--- src/rtl/fifo_wr_packer.sv ---
// Packs IN_BITS lanes into {last, count, data} async-FIFO entries; idle partial words flush after FLUSH_CYCLES.
// Latency: 1 cycle from completing lane to p_write_en; a full FIFO with a loaded holding register stalls s_ready.
module fifo_wr_packer #(
    parameter int IN_BITS      = 8,
    parameter int LANES        = 4,
    parameter int FLUSH_CYCLES = 16,
    localparam int CNT_W       = $clog2(LANES) + 1,
    localparam int OUT_BITS    = 1 + CNT_W + LANES * IN_BITS
) (
    input  logic                write_clk,
    input  logic                write_rst_n,
    input  logic                s_valid,
    output logic                s_ready,
    input  logic [IN_BITS-1:0]  s_data,
    input  logic                s_last,
    output logic                p_write_en,
    output logic [OUT_BITS-1:0] p_write_data,
    input  logic                p_write_full,
    output logic                o_busy,
    output logic [15:0]         o_word_count
);

    localparam int IDX_W = $clog2(LANES);
    localparam int DAT_W = LANES * IN_BITS;
    localparam int TMR_W = (FLUSH_CYCLES > 0) ? $clog2(FLUSH_CYCLES + 1) : 1;
    localparam logic [IDX_W-1:0] LAST_IDX = IDX_W'(LANES - 1);
    localparam logic [TMR_W-1:0] FLUSH_T  = TMR_W'(FLUSH_CYCLES);

    if (LANES < 2 || (LANES & (LANES - 1)) != 0) begin : g_lanes_check
        $fatal(1, "fifo_wr_packer: LANES must be a power of two and at least 2");
    end

    logic [IDX_W-1:0]    idx;
    logic [TMR_W-1:0]    timer;
    logic [DAT_W-1:0]    acc_dat;
    logic                hold_valid;
    logic [OUT_BITS-1:0] hold_dat;
    logic [15:0]         word_count;

    logic                accept;
    logic                drain;
    logic                hold_free;
    logic                complete;
    logic                flush;
    logic [DAT_W-1:0]    acc_merged;
    logic [OUT_BITS-1:0] complete_word;
    logic [OUT_BITS-1:0] flush_word;

    assign s_ready      = !hold_valid || !p_write_full;
    assign drain        = hold_valid && !p_write_full;
    assign p_write_en   = drain;
    assign p_write_data = hold_dat;
    assign o_busy       = (idx != '0) || hold_valid;
    assign o_word_count = word_count;

    assign accept    = s_valid && s_ready;
    assign hold_free = !hold_valid || drain;
    assign complete  = accept && ((idx == LAST_IDX) || s_last);

    // An accepted lane always wins over the flush, so the two never coincide.
    assign flush = (FLUSH_CYCLES != 0) && !accept && (idx != '0)
                   && (timer == FLUSH_T) && hold_free;

    always_comb begin
        acc_merged = acc_dat;
        acc_merged[idx * IN_BITS +: IN_BITS] = s_data;
    end

    assign complete_word = {s_last, CNT_W'(idx) + CNT_W'(1), acc_merged};
    assign flush_word    = {1'b0, CNT_W'(idx), acc_dat};

    // Accumulator: unused lanes stay zero because it is cleared whenever a word leaves.
    always_ff @(posedge write_clk or negedge write_rst_n) begin
        if (!write_rst_n) begin
            idx     <= '0;
            acc_dat <= '0;
        end else if (accept) begin
            if (complete) begin
                idx     <= '0;
                acc_dat <= '0;
            end else begin
                idx     <= idx + IDX_W'(1);
                acc_dat <= acc_merged;
            end
        end else if (flush) begin
            idx     <= '0;
            acc_dat <= '0;
        end
    end

    // Idle timer saturates at FLUSH_T so a blocked flush fires as soon as the holding register frees.
    always_ff @(posedge write_clk or negedge write_rst_n) begin
        if (!write_rst_n) begin
            timer <= '0;
        end else if (accept || flush || (idx == '0)) begin
            timer <= '0;
        end else if (timer != FLUSH_T) begin
            timer <= timer + TMR_W'(1);
        end
    end

    always_ff @(posedge write_clk or negedge write_rst_n) begin
        if (!write_rst_n) begin
            hold_valid <= 1'b0;
            hold_dat   <= '0;
        end else if (complete) begin
            hold_valid <= 1'b1;
            hold_dat   <= complete_word;
        end else if (flush) begin
            hold_valid <= 1'b1;
            hold_dat   <= flush_word;
        end else if (drain) begin
            hold_valid <= 1'b0;
        end
    end

    always_ff @(posedge write_clk or negedge write_rst_n) begin
        if (!write_rst_n) begin
            word_count <= '0;
        end else if (drain && (word_count != 16'hFFFF)) begin
            word_count <= word_count + 16'd1;
        end
    end

endmodule

--- config.mk ---
export PLATFORM = ihp-sg13g2
export DESIGN_NAME = fifo_wr_packer
export DESIGN_NICKNAME = d
export VERILOG_FILES = /design/src/rtl/fifo_wr_packer.sv
export SDC_FILE = /design/constraint.sdc
export NUM_CORES = 1
export LEC_CHECK = 0
export BUFFER_PORTS_ARGS = -buffer_cell sg13g2_buf_1
export CORE_UTILIZATION = 45
export CTS_BUF_LIST = sg13g2_buf_16
export DETAILED_ROUTE_END_ITERATION = 6
export HOLD_SLACK_MARGIN = 0.05
export PLACE_DENSITY = 0.67
export SYNTH_ARGS = -nofsm -noshare
export SYNTH_HDL_FRONTEND = slang
export SYNTH_SLANG_ARGS = --single-unit
--- constraint.sdc ---
create_clock -name write_clk -period 1.6 [get_ports write_clk]
set_clock_uncertainty 0.15 [all_clocks]
set_input_delay 0.24 -clock write_clk [delete_from_list [all_inputs] [get_ports write_clk]]
set_output_delay 0.24 -clock write_clk [all_outputs]
set_load 0.03 [all_outputs]
==> results of run 1 <==
## cells in the final DEF, fill, tap and decap left out, types with 2 or more instances in the layout
cell type,count
nor4_1,3
o21ai_1,33
nand4_1,8
nand3_1,6
or2_1,5
nand2b_1,7
buf_1,102
nor3_1,11
xor2_1,5
buf_2,9
nor4_2,3
buf_16,17
a221oi_1,3
nor2b_1,4
nor2_1,11
and4_1,2
inv_1,36
or3_1,2
nand2_1,32
and2_1,10
dfrbpq_1,92
mux2_1,68
xnor2_1,5
a21oi_1,15
## path summary, 6_finish.rpt
check	endpoint	depth (start not counted)	startpoint	slack, ns
min in group asynchronous	acc_dat[24]	2	write_rst_n	0.28
hold reg to reg	acc_dat[26]	1	acc_dat[26]	0.12
setup reg to reg	p_write_data[11]	6	timer[2]	0.08
max in group asynchronous	p_write_data[6]	3	write_rst_n	0.66
setup / recovery	p_write_data[11]	6	timer[2]	0.08
hold / removal	o_word_count[0]	4	p_write_full	0.12
## registers in the layout, indices dropped and copies added (netlist names)
signal and flops:
timer 5, o_word_count 16, p_write_data 36, hold_valid 1, idx 2, acc_dat 32
## layer usage
layer   global-route usage (%)  vias to the layer above  share of wire (%)
Metal5                       0                        -                  0
Metal1                       -                     1605                  -
Metal2                    16.6                     1317                 53
Metal4                       0                        0               0.64
Metal3                    10.7                       13                 46
## layout make-up
class	count	area (µm²)
repair buffers	111	822
inverters	33	181
flip-flops and latches	92	4510
fillers	910	7690
clock buffers	17	771
clock inverters	4	21.8
multi-input cells	237	2850
## worst max-delay path, delay by kind of cell (launching register included)
kind / cells / cell delay, ns
simple gates: 2 / 0.32
flops: 1 / 0.20
compound gates: 1 / 0.21
buf+inv: 2 / 0.33
mux: 1 / 0.20
## power by group
group	internal, mW	switching (mW)
clock	1.54	0.681
combinational	0.337	0.543
sequential	3.54	0.134
## per-stage QoR
stage / utilization [%] / power (mW)
5_1_grt: 54.4 / 7.01
6_report: 54.4 / 6.77
3_5_place_dp: 49.6 / 4.59
3_3_place_gp: 49.6 / 4.57
4_1_cts: 54.3 / 6.84
2_1_floorplan: - / 4.33
## logic make-up (layout without fill, tap and decap cells)
logic type / Yosys count / count (layout) / synth area share, %
buffers and inverters: 48 / 165 / 5.83
multiplexers: 68 / 68 / 15.8
flip-flops: 92 / 92 / 57.7
XOR/XNOR: 10 / 10 / 1.86
AO/OA/AOI/OAI: 52 / 52 / 6.29
AND/OR/NAND/NOR: 107 / 107 / 12.5
==> impl_metrics.py, run 1 <==
metrics = {
    "place": {
        "pre_cts_slack_ns": 0.0478,
        "placed_area_um2": 8360,
        "place_inst": 473,
        "place_hpwl_mm": 9.82,
        "port_buffers": 67,
        "gp_congestion": 0.496,
    },
    "worst_setup_path": {
        "arrival_ns": 1.45,
        "slowest_stage": "a221oi_1",
        "critical_path_class": "flip-flop to flip-flop",
        "end_kind": "flip-flop",
        "crit_top_cell": "buf_2",
        "worstPathRequired_ns": 1.54,
        "crit_path_max_fanout": 8,
        "path_cells": "or2_1, or4_1, a221oi_1, buf_2, buf_2, mux2_1",
        "max_stage_delay_ns": 0.21,
        "worst_setup_path_start_kind": "flip-flop",
    },
    "clocking": {
        "clock_sinks": 92,
        "cts_tree": "built",
        "cts.clk_slew.worst_paths_ns": 0.02,
        "clk_latency_ns": 0.21,
        "cts_setup_buffers": 0,
        "cts_buffers": 17,
        "cts_root_buffer": "buf_16",
        "cts_resized": 0,
        "htree_levels": 4,
        "ctsHoldBuffers": 0,
        "cts.path.max_buffers": 2,
    },
    "synth": {
        "syn_nets": 390,
        "syn_inst": 377,
        "yosys-top-cells-count": "92 x dfrbpq_1, 68 x mux2_1, 33 x o21ai_1, 32 x inv_1, 32 x nand2_1",
        "ys_seq_area_share_pct": 57.7,
        "syn_area_um2": 7810,
        "synth_ff_type": "dfrbpq_1",
        "netlist-cell-type-count": 30,
        "yosys_register_bits": 92,
        "synth_area_per_cell_um2": 20.7,
        "yosysMostFrequentCell": "dfrbpq_1",
        "synthTopCellsByArea": "dfrbpq_1 58%, mux2_1 16%, o21ai_1 3.8%",
        "ys_warn_count": 1,
        "yosys.area.top_type": "dfrbpq_1",
        "synth_top_area_share_pct": 57.7,
    },
    "min_path": {
        "hold_class": "input pin to flip-flop",
    },
    "global_routing": {
        "grt_pass1_wl_mm": 20.9,
        "antenna_found_initial": 0,
        "grt_max_degree": 17,
        "first_global_vias": 3132,
        "grt_use_total_pct": 6.65,
        "overflow": 0,
    },
    "drt": {
        "wl_metal2_mm": 6.96,
        "wirelength_mm": 13.0,
        "drtIter0Drc": 128,
        "avgRoutedWirePerCell_um": 26.4,
        "dr.pass1.iters": 4,
        "drc": 0,
        "route.metal4.wl_um": 84,
        "antenna_left": 0,
        "routed-via-count": 2935,
        "dr_wl_metal3_mm": 6.00,
        "via_per_inst": 5.94,
    },
    "timing": {
        "fin_crit_sh_pct": 94.7,
        "timing.setup.tns_ns": 0,
        "rsz0062_at_grt": "no",
        "setup_violations": 0,
        "period_needed_ns": 1.52,
        "fanout_violations": 1,
        "max_slew_margin_pct": 87.8,
        "timing.hold.ws_ns": 0.117,
        "worst_pin_slew_ns": 0.305,
        "max_freq_ghz": 0.660,
        "setup_ws_ns": 0.0848,
        "drv_slew": 0,
        "hold_viol": 0,
    },
    "power": {
        "peakVddDrop_uv": 9030,
        "power_density_nw_per_um2": 740,
        "p_leak_nw": 535,
    },
    "die": {
        "die_width_um": 167,
        "rows": 34,
        "io_pins": 68,
        "fp.dieH_um": 167,
        "taps": 0,
        "coreArea_um2": 16800,
        "die_area_um2": 27800,
        "initial_core_util_pct": 46.4,
    },
    "finish": {
        "layout-drive-gt1-share_pct": 6.28,
        "synthToLayoutAreaGrowth_pct": 17.2,
        "fin_cells": 494,
        "final_area_um2": 9150,
        "nNetsFinal": 505,
        "antenna_cells": 0,
    },
    "job": {
        "cap_violations": 0,
    },
    "outcome": {
        "status": "complete, but fails checks",
        "violations": "fanout limit",
    },
}
No activity file was read; power rests on OpenSTA's default activity.
==> run 2, diff against run 1 <==
- PLACE_DENSITY: 0.67 -> not set
- PLACE_DENSITY_LB_ADDON: not set -> 0.2
==> impl_metrics.py, run 2 (synthesized netlist as in run 1, its figures left out) <==
metrics = {
    "power": {
        "p_leak_nw": 535,
        "intPower_mw": 5.42,
        "power_density_nw_per_um2": 740,
        "p_clk_share_pct": 32.8,
        "seqPwrFrac_pct": 54.1,
        "peakVddDrop_uv": 5590,
        "power_frac_comb_pct": 13.0,
        "p_sw_mw": 1.37,
        "swShare_pct": 20.2,
    },
    "job": {
        "cap_violations": 0,
    },
    "die": {
        "taps": 0,
        "die_width_um": 167,
        "die_area_um2": 27800,
        "io_pins": 68,
        "coreArea_um2": 16800,
        "rows": 34,
        "fp.dieH_um": 167,
        "initial_core_util_pct": 46.4,
    },
    "worst_setup_path": {
        "r2r_slack_ns": 0.11,
        "path_cells": "or2_1, or4_1, a221oi_1, buf_8, buf_1, mux2_1",
        "arrival_ns": 1.43,
        "worst_setup_path_start_kind": "flip-flop",
        "r2r-end": "p_write_data[32]",
        "cpLargestDelayFamily": "simple AND/OR/NAND/NOR gates",
        "worst-path-buf-inv": 2,
        "crit_path_max_fanout": 8,
        "worstPathRequired_ns": 1.54,
        "timing.rr.start": "timer[2]",
        "end_kind": "flip-flop",
        "max_stage_delay_ns": 0.22,
        "r2r_cells": 6,
        "slowest_stage": "a221oi_1",
        "critical_path_class": "flip-flop to flip-flop",
    },
    "finish": {
        "layout-drive-gt1-share_pct": 6.91,
        "largest_reg_flops": 36,
        "synthToLayoutAreaGrowth_pct": 17.3,
        "antenna_cells": 0,
        "layout_common_cells": "97 x buf_1, 92 x dfrbpq_1, 68 x mux2_1, 36 x inv_1, 33 x o21ai_1",
        "layout_commonest_cell": "buf_1",
        "fillers": 911,
        "nNetsFinal": 503,
    },
    "min_path": {
        "holdPathStages": 1,
        "hold_path.startpoint": "acc_dat[26]",
        "hold_class": "flip-flop to flip-flop",
        "min_to": "acc_dat[26]",
    },
    "place": {
        "place_hpwl_mm": 9.95,
        "gp_congestion": 0.490,
        "port_buffers": 67,
    },
    "clocking": {
        "cts_buffers": 17,
        "cts_tree": "built",
        "cts_setup_buffers": 0,
        "ctsHoldBuffers": 0,
        "cts_root_buffer": "buf_16",
        "cts_resized": 0,
        "clk_latency_ns": 0.22,
        "clock_sinks": 92,
        "cts.clk_slew.worst_paths_ns": 0.02,
        "cts.path.max_buffers": 2,
        "htree_levels": 4,
    },
    "drt": {
        "drc": 0,
        "wl_metal2_mm": 6.99,
        "wirelength_mm": 13.3,
        "drtIter0Drc": 136,
        "route.metal4.wl_um": 178,
        "via_per_inst": 6.10,
        "dr.pass1.iters": 4,
        "avgRoutedWirePerCell_um": 27.0,
        "dr_wl_metal3_mm": 6.11,
        "antenna_left": 0,
        "routed-via-count": 2999,
    },
    "global_routing": {
        "antenna_found_initial": 0,
        "grt_pass1_wl_mm": 21.7,
        "grt_max_degree": 17,
        "first_global_vias": 3324,
        "overflow": 0,
        "grt_use_total_pct": 6.81,
    },
    "outcome": {
        "violations": "fanout limit",
        "status": "complete, but fails checks",
    },
    "timing": {
        "max_freq_ghz": 0.673,
        "timing.setup.tns_ns": 0,
        "rsz0062_at_grt": "no",
        "max_slew_margin_pct": 88.0,
        "worst_pin_slew_ns": 0.300,
        "fanout_violations": 1,
        "period_needed_ns": 1.49,
        "hold_viol": 0,
        "timing.hold.ws_ns": 0.119,
        "drv_slew": 0,
        "setup_violations": 0,
        "fin_crit_sh_pct": 92.9,
    },
}
==> run 2: cell types whose count changed in the layout (fill, tap and decap cells not counted), sizes merged <==
cell / change
buf: -2
==> run 2: power by group through the flow <==
stage | Clock [mW] | Sequential, mW | Combinational, mW
after floorplan | 0 | 3.87 | 0.453
after global routing | 2.34 | 3.70 | 0.970
after detailed placement | 0 | 3.70 | 0.896
after CTS | 2.26 | 3.68 | 0.899
final | 2.23 | 3.67 | 0.885
after global placement | 0 | 3.69 | 0.886
==> run 2: how the worst max path moves through the flow <==
| stage | start | endpoint | depth (start not counted) |
|---|---|---|---|
| 6_report | timer[2] | p_write_data[32] | 6 |
| 5_1_grt | timer[4] | p_write_data[29] | 6 |
| 4_1_cts | timer[2] | p_write_data[32] | 6 |
| 3_5_place_dp | p_write_full | p_write_data[28] | 7 |
| 3_3_place_gp | p_write_full | p_write_data[26] | 7 |
| 2_1_floorplan | idx[0] | p_write_data[10] | 7 |
==> run 2: area by class of cell <==
class	instances	area (µm²)	share of cell area, %
Sequential cell	92	4510	49.2
Clock buffer	17	771	8.41
Timing Repair Buffer	109	833	9.09
Inverter	33	181	1.98
Multi-Input combinational cell	237	2850	31.1
Clock inverter	4	21.8	0.238
==> run 2: routing by layer <==
layer   global-route usage (%)  part of all wire (%)
Metal5                       0                     0
Metal4                  0.0652                   1.3
Metal3                    11.0                    46
Metal2                    16.8                    53
==> run 2: per-stage QoR <==
| step | std cells | area, µm² | util, % | setup slack [ns] | power [mW] |
|---|---|---|---|---|---|
| finish | 492 | 9160 | 54.4 | 0.114 | 6.79 |
| global route | 492 | 9160 | 54.4 | 0.0377 | 7.01 |
| CTS | 492 | 9160 | 54.4 | 0.112 | 6.83 |
| detailed placement | 471 | 8370 | 49.7 | 0.0805 | 4.60 |
| global placement | 471 | 8370 | 49.7 | 0.0842 | 4.58 |
| floorplan | 377 | 7810 | - | 0.194 | 4.33 |
==> run 3, diff against run 2 <==
- ABC_AREA: not set -> 1
==> impl_metrics.py, run 3 <==
metrics = {
    "synth": {
        "syn_area_um2": 8380,
        "syn_inst": 566,
        "synthMuxAreaShare_pct": 0,
        "synth_area_per_cell_um2": 14.8,
        "yosysMostFrequentCell": "nand2_1",
        "yosys.area_share.simple_pct": 21.9,
        "synth_ff_type": "dfrbpq_1",
        "synth-xor-area-share_pct": 1.39,
        "yosys.area.top_type": "dfrbpq_1",
        "ys_warn_count": 1,
        "ys_seq_area_share_pct": 53.8,
        "synth_top_area_share_pct": 53.8,
        "yosys_register_bits": 92,
        "synth_comb_area_leader": "simple AND/OR/NAND/NOR gates",
        "yosys-top-cells-count": "117 x nand2_1, 102 x o21ai_1, 92 x dfrbpq_1, 63 x inv_1, 46 x nor2_1",
        "synth_compound_area_share_pct": 15.6,
        "syn_nets": 579,
        "synthTopCellsByArea": "dfrbpq_1 54%, o21ai_1 11%, nand2_1 10%",
        "netlist-cell-type-count": 23,
    },
    "worst_setup_path": {
        "worst-path-buf-inv": 2,
        "critical_path_class": "flip-flop to flip-flop",
        "path_cells": "nand2_2, nor3_2, nand4_1, nor3_2, nand3_1, nor3_2, nand3_1, buf_2, buf_8, nand3_1, nand2_1",
        "worst_setup_path_start_kind": "flip-flop",
        "end_kind": "flip-flop",
        "cpLargestDelayFamily": "simple AND/OR/NAND/NOR gates",
        "crit_path_max_fanout": 5,
        "worstPathRequired_ns": 1.54,
        "arrival_ns": 1.60,
        "max_stage_delay_ns": 0.18,
        "slowest_stage": "dfrbpq_2",
    },
    "finish": {
        "layout-drive-gt1-share_pct": 12.1,
        "final_area_um2": 10300,
        "post-route-util_pct": 57.5,
        "ff_latch_area_um2": 4510,
        "nNetsFinal": 727,
        "layout_commonest_cell": "buf_1",
        "fillers": 1006,
        "largest_reg_flops": 36,
        "antenna_cells": 0,
        "layout_common_cells": "126 x buf_1, 113 x nand2_1, 102 x o21ai_1, 88 x dfrbpq_1, 78 x inv_1",
        "fin_cells": 727,
        "multi_input_area_um2": 3280,
        "synthToLayoutAreaGrowth_pct": 23.4,
    },
    "clocking": {
        "cts_tree": "built",
        "clock_sinks": 92,
        "clk_latency_ns": 0.21,
        "cts_buffers": 17,
        "cts.path.max_buffers": 2,
        "cts_root_buffer": "buf_16",
        "cts.clk_slew.worst_paths_ns": 0.02,
        "htree_levels": 4,
    },
    "place": {
        "placed_area_um2": 9390,
        "place_inst": 691,
        "gp_congestion": 0.472,
        "port_buffers": 67,
        "place_hpwl_mm": 12.4,
    },
    "global_routing": {
        "grt_pass1_wl_mm": 26.0,
        "antenna_found_initial": 0,
        "overflow": 0,
        "grt_max_degree": 17,
        "first_global_vias": 4262,
        "grt_use_total_pct": 7.62,
    },
    "outcome": {
        "status": "complete, but fails checks",
        "violations": "fanout limit, setup timing",
    },
    "timing": {
        "drv_slew": 0,
        "worst_pin_slew_ns": 0.251,
        "setup_violations": 15,
        "fanout_violations": 1,
        "hold_viol": 0,
        "rsz0062_at_grt": "yes",
        "fin_crit_sh_pct": 104,
        "timing.setup.tns_ns": -0.575,
        "max_slew_margin_pct": 90.0,
        "max_freq_ghz": 0.604,
        "period_needed_ns": 1.66,
        "setup_ws_ns": -0.0569,
    },
    "die": {
        "io_pins": 68,
        "die_width_um": 171,
        "die_area_um2": 29400,
        "taps": 0,
        "initial_core_util_pct": 46.6,
        "rows": 35,
        "coreArea_um2": 18000,
        "fp.dieH_um": 171,
    },
    "drt": {
        "dr.pass1.iters": 4,
        "dr_wl_metal3_mm": 7.00,
        "drc": 0,
        "wl_metal2_mm": 8.69,
        "antenna_left": 0,
        "drtIter0Drc": 221,
        "wirelength_mm": 16.0,
        "avgRoutedWirePerCell_um": 22.0,
        "routed-via-count": 4056,
        "route.metal4.wl_um": 290,
        "via_per_inst": 5.58,
    },
    "job": {
        "cap_violations": 0,
    },
    "power": {
        "peakVddDrop_uv": 10000,
        "p_leak_nw": 530,
        "power_density_nw_per_um2": 817,
    },
    "min_path": {
        "hold_class": "input pin to flip-flop",
    },
}
-- run 3: cell count changes after synthesis, sizes merged, moves of 5 or more --
cell,change
nor2,+35
and2,-9
nand4,-6
mux2,-68
o21ai,+69
nor4,-5
nand2,+107
a21oi,+23
or2,-5
nand3,+14
inv,+30
buf,+18
-- run 3: cell families after synthesis --
kind of cell / after synthesis
buf+inv: 96
simple gates: 227
xor+xnor: 8
compound gates: 143
flops: 92
-- run 3: cell type report --
type | instances | share of cell area [%]
multi-input cells | 378 | 31.7
flip-flops and latches | 92 | 43.7
clock inverters | 15 | 0.790
repair buffers | 162 | 13.0
clock buffers | 17 | 7.46
inverters | 63 | 3.32
-- run 3: worst min-delay path: stages --
cell	delay [ns]
buf_1	0.07
nand3_1	0.07
o21ai_1	0.05
-- run 3: path summary, 6_finish.rpt --
kind,depth (start not counted),slack [ns],start,endpoint
worst max-delay path,11,-0.06,o_word_count[0],o_word_count[2]
worst min-delay path,3,0.11,s_valid,p_write_data[34]
worst max register to register,11,-0.06,o_word_count[0],o_word_count[2]
worst min register to register,2,0.13,p_write_data[11],p_write_data[11]
max in group asynchronous,3,0.61,write_rst_n,p_write_data[34]
min in group asynchronous,1,0.22,write_rst_n,p_write_data[22]
-- run 3: repair_timing --
action	in CTS	in global routing
pin swaps	15	3
setup buffers	2	2
setup endpoints to repair	16	56
hold buffers	0	0
hold endpoints to repair	0	0
resized for setup	7	5
cloned	0	0
-- run 3: where the power goes --
group | internal [mW] | total [mW] | switching, mW
logic | 0.632 | 1.99 | 1.36
clock network | 1.56 | 2.29 | 0.726
registers | 3.97 | 4.17 | 0.196
-- run 3: per-layer routing --
| layer | global-route usage [%] | share of wire [%] |
|---|---|---|
| Metal3 | 12.3 | 44 |
| Metal4 | 0.0932 | 1.8 |
| Metal5 | 0 | 0 |
| Metal2 | 18.8 | 54 |
-- run 3: stage by stage --
| step | hold WS (ns) | worst slack, ns | power [mW] |
|---|---|---|---|
| 2_1_floorplan | 0.115 | -0.295 | 5.47 |
| 3_3_place_gp | 0.127 | 0.0746 | 6.12 |
| 3_5_place_dp | 0.129 | -0.0737 | 6.17 |
| 4_1_cts | 0.102 | -0.0559 | 8.50 |
| 5_1_grt | 0.129 | -0.181 | 8.86 |
| 6_report | 0.107 | -0.0569 | 8.45 |
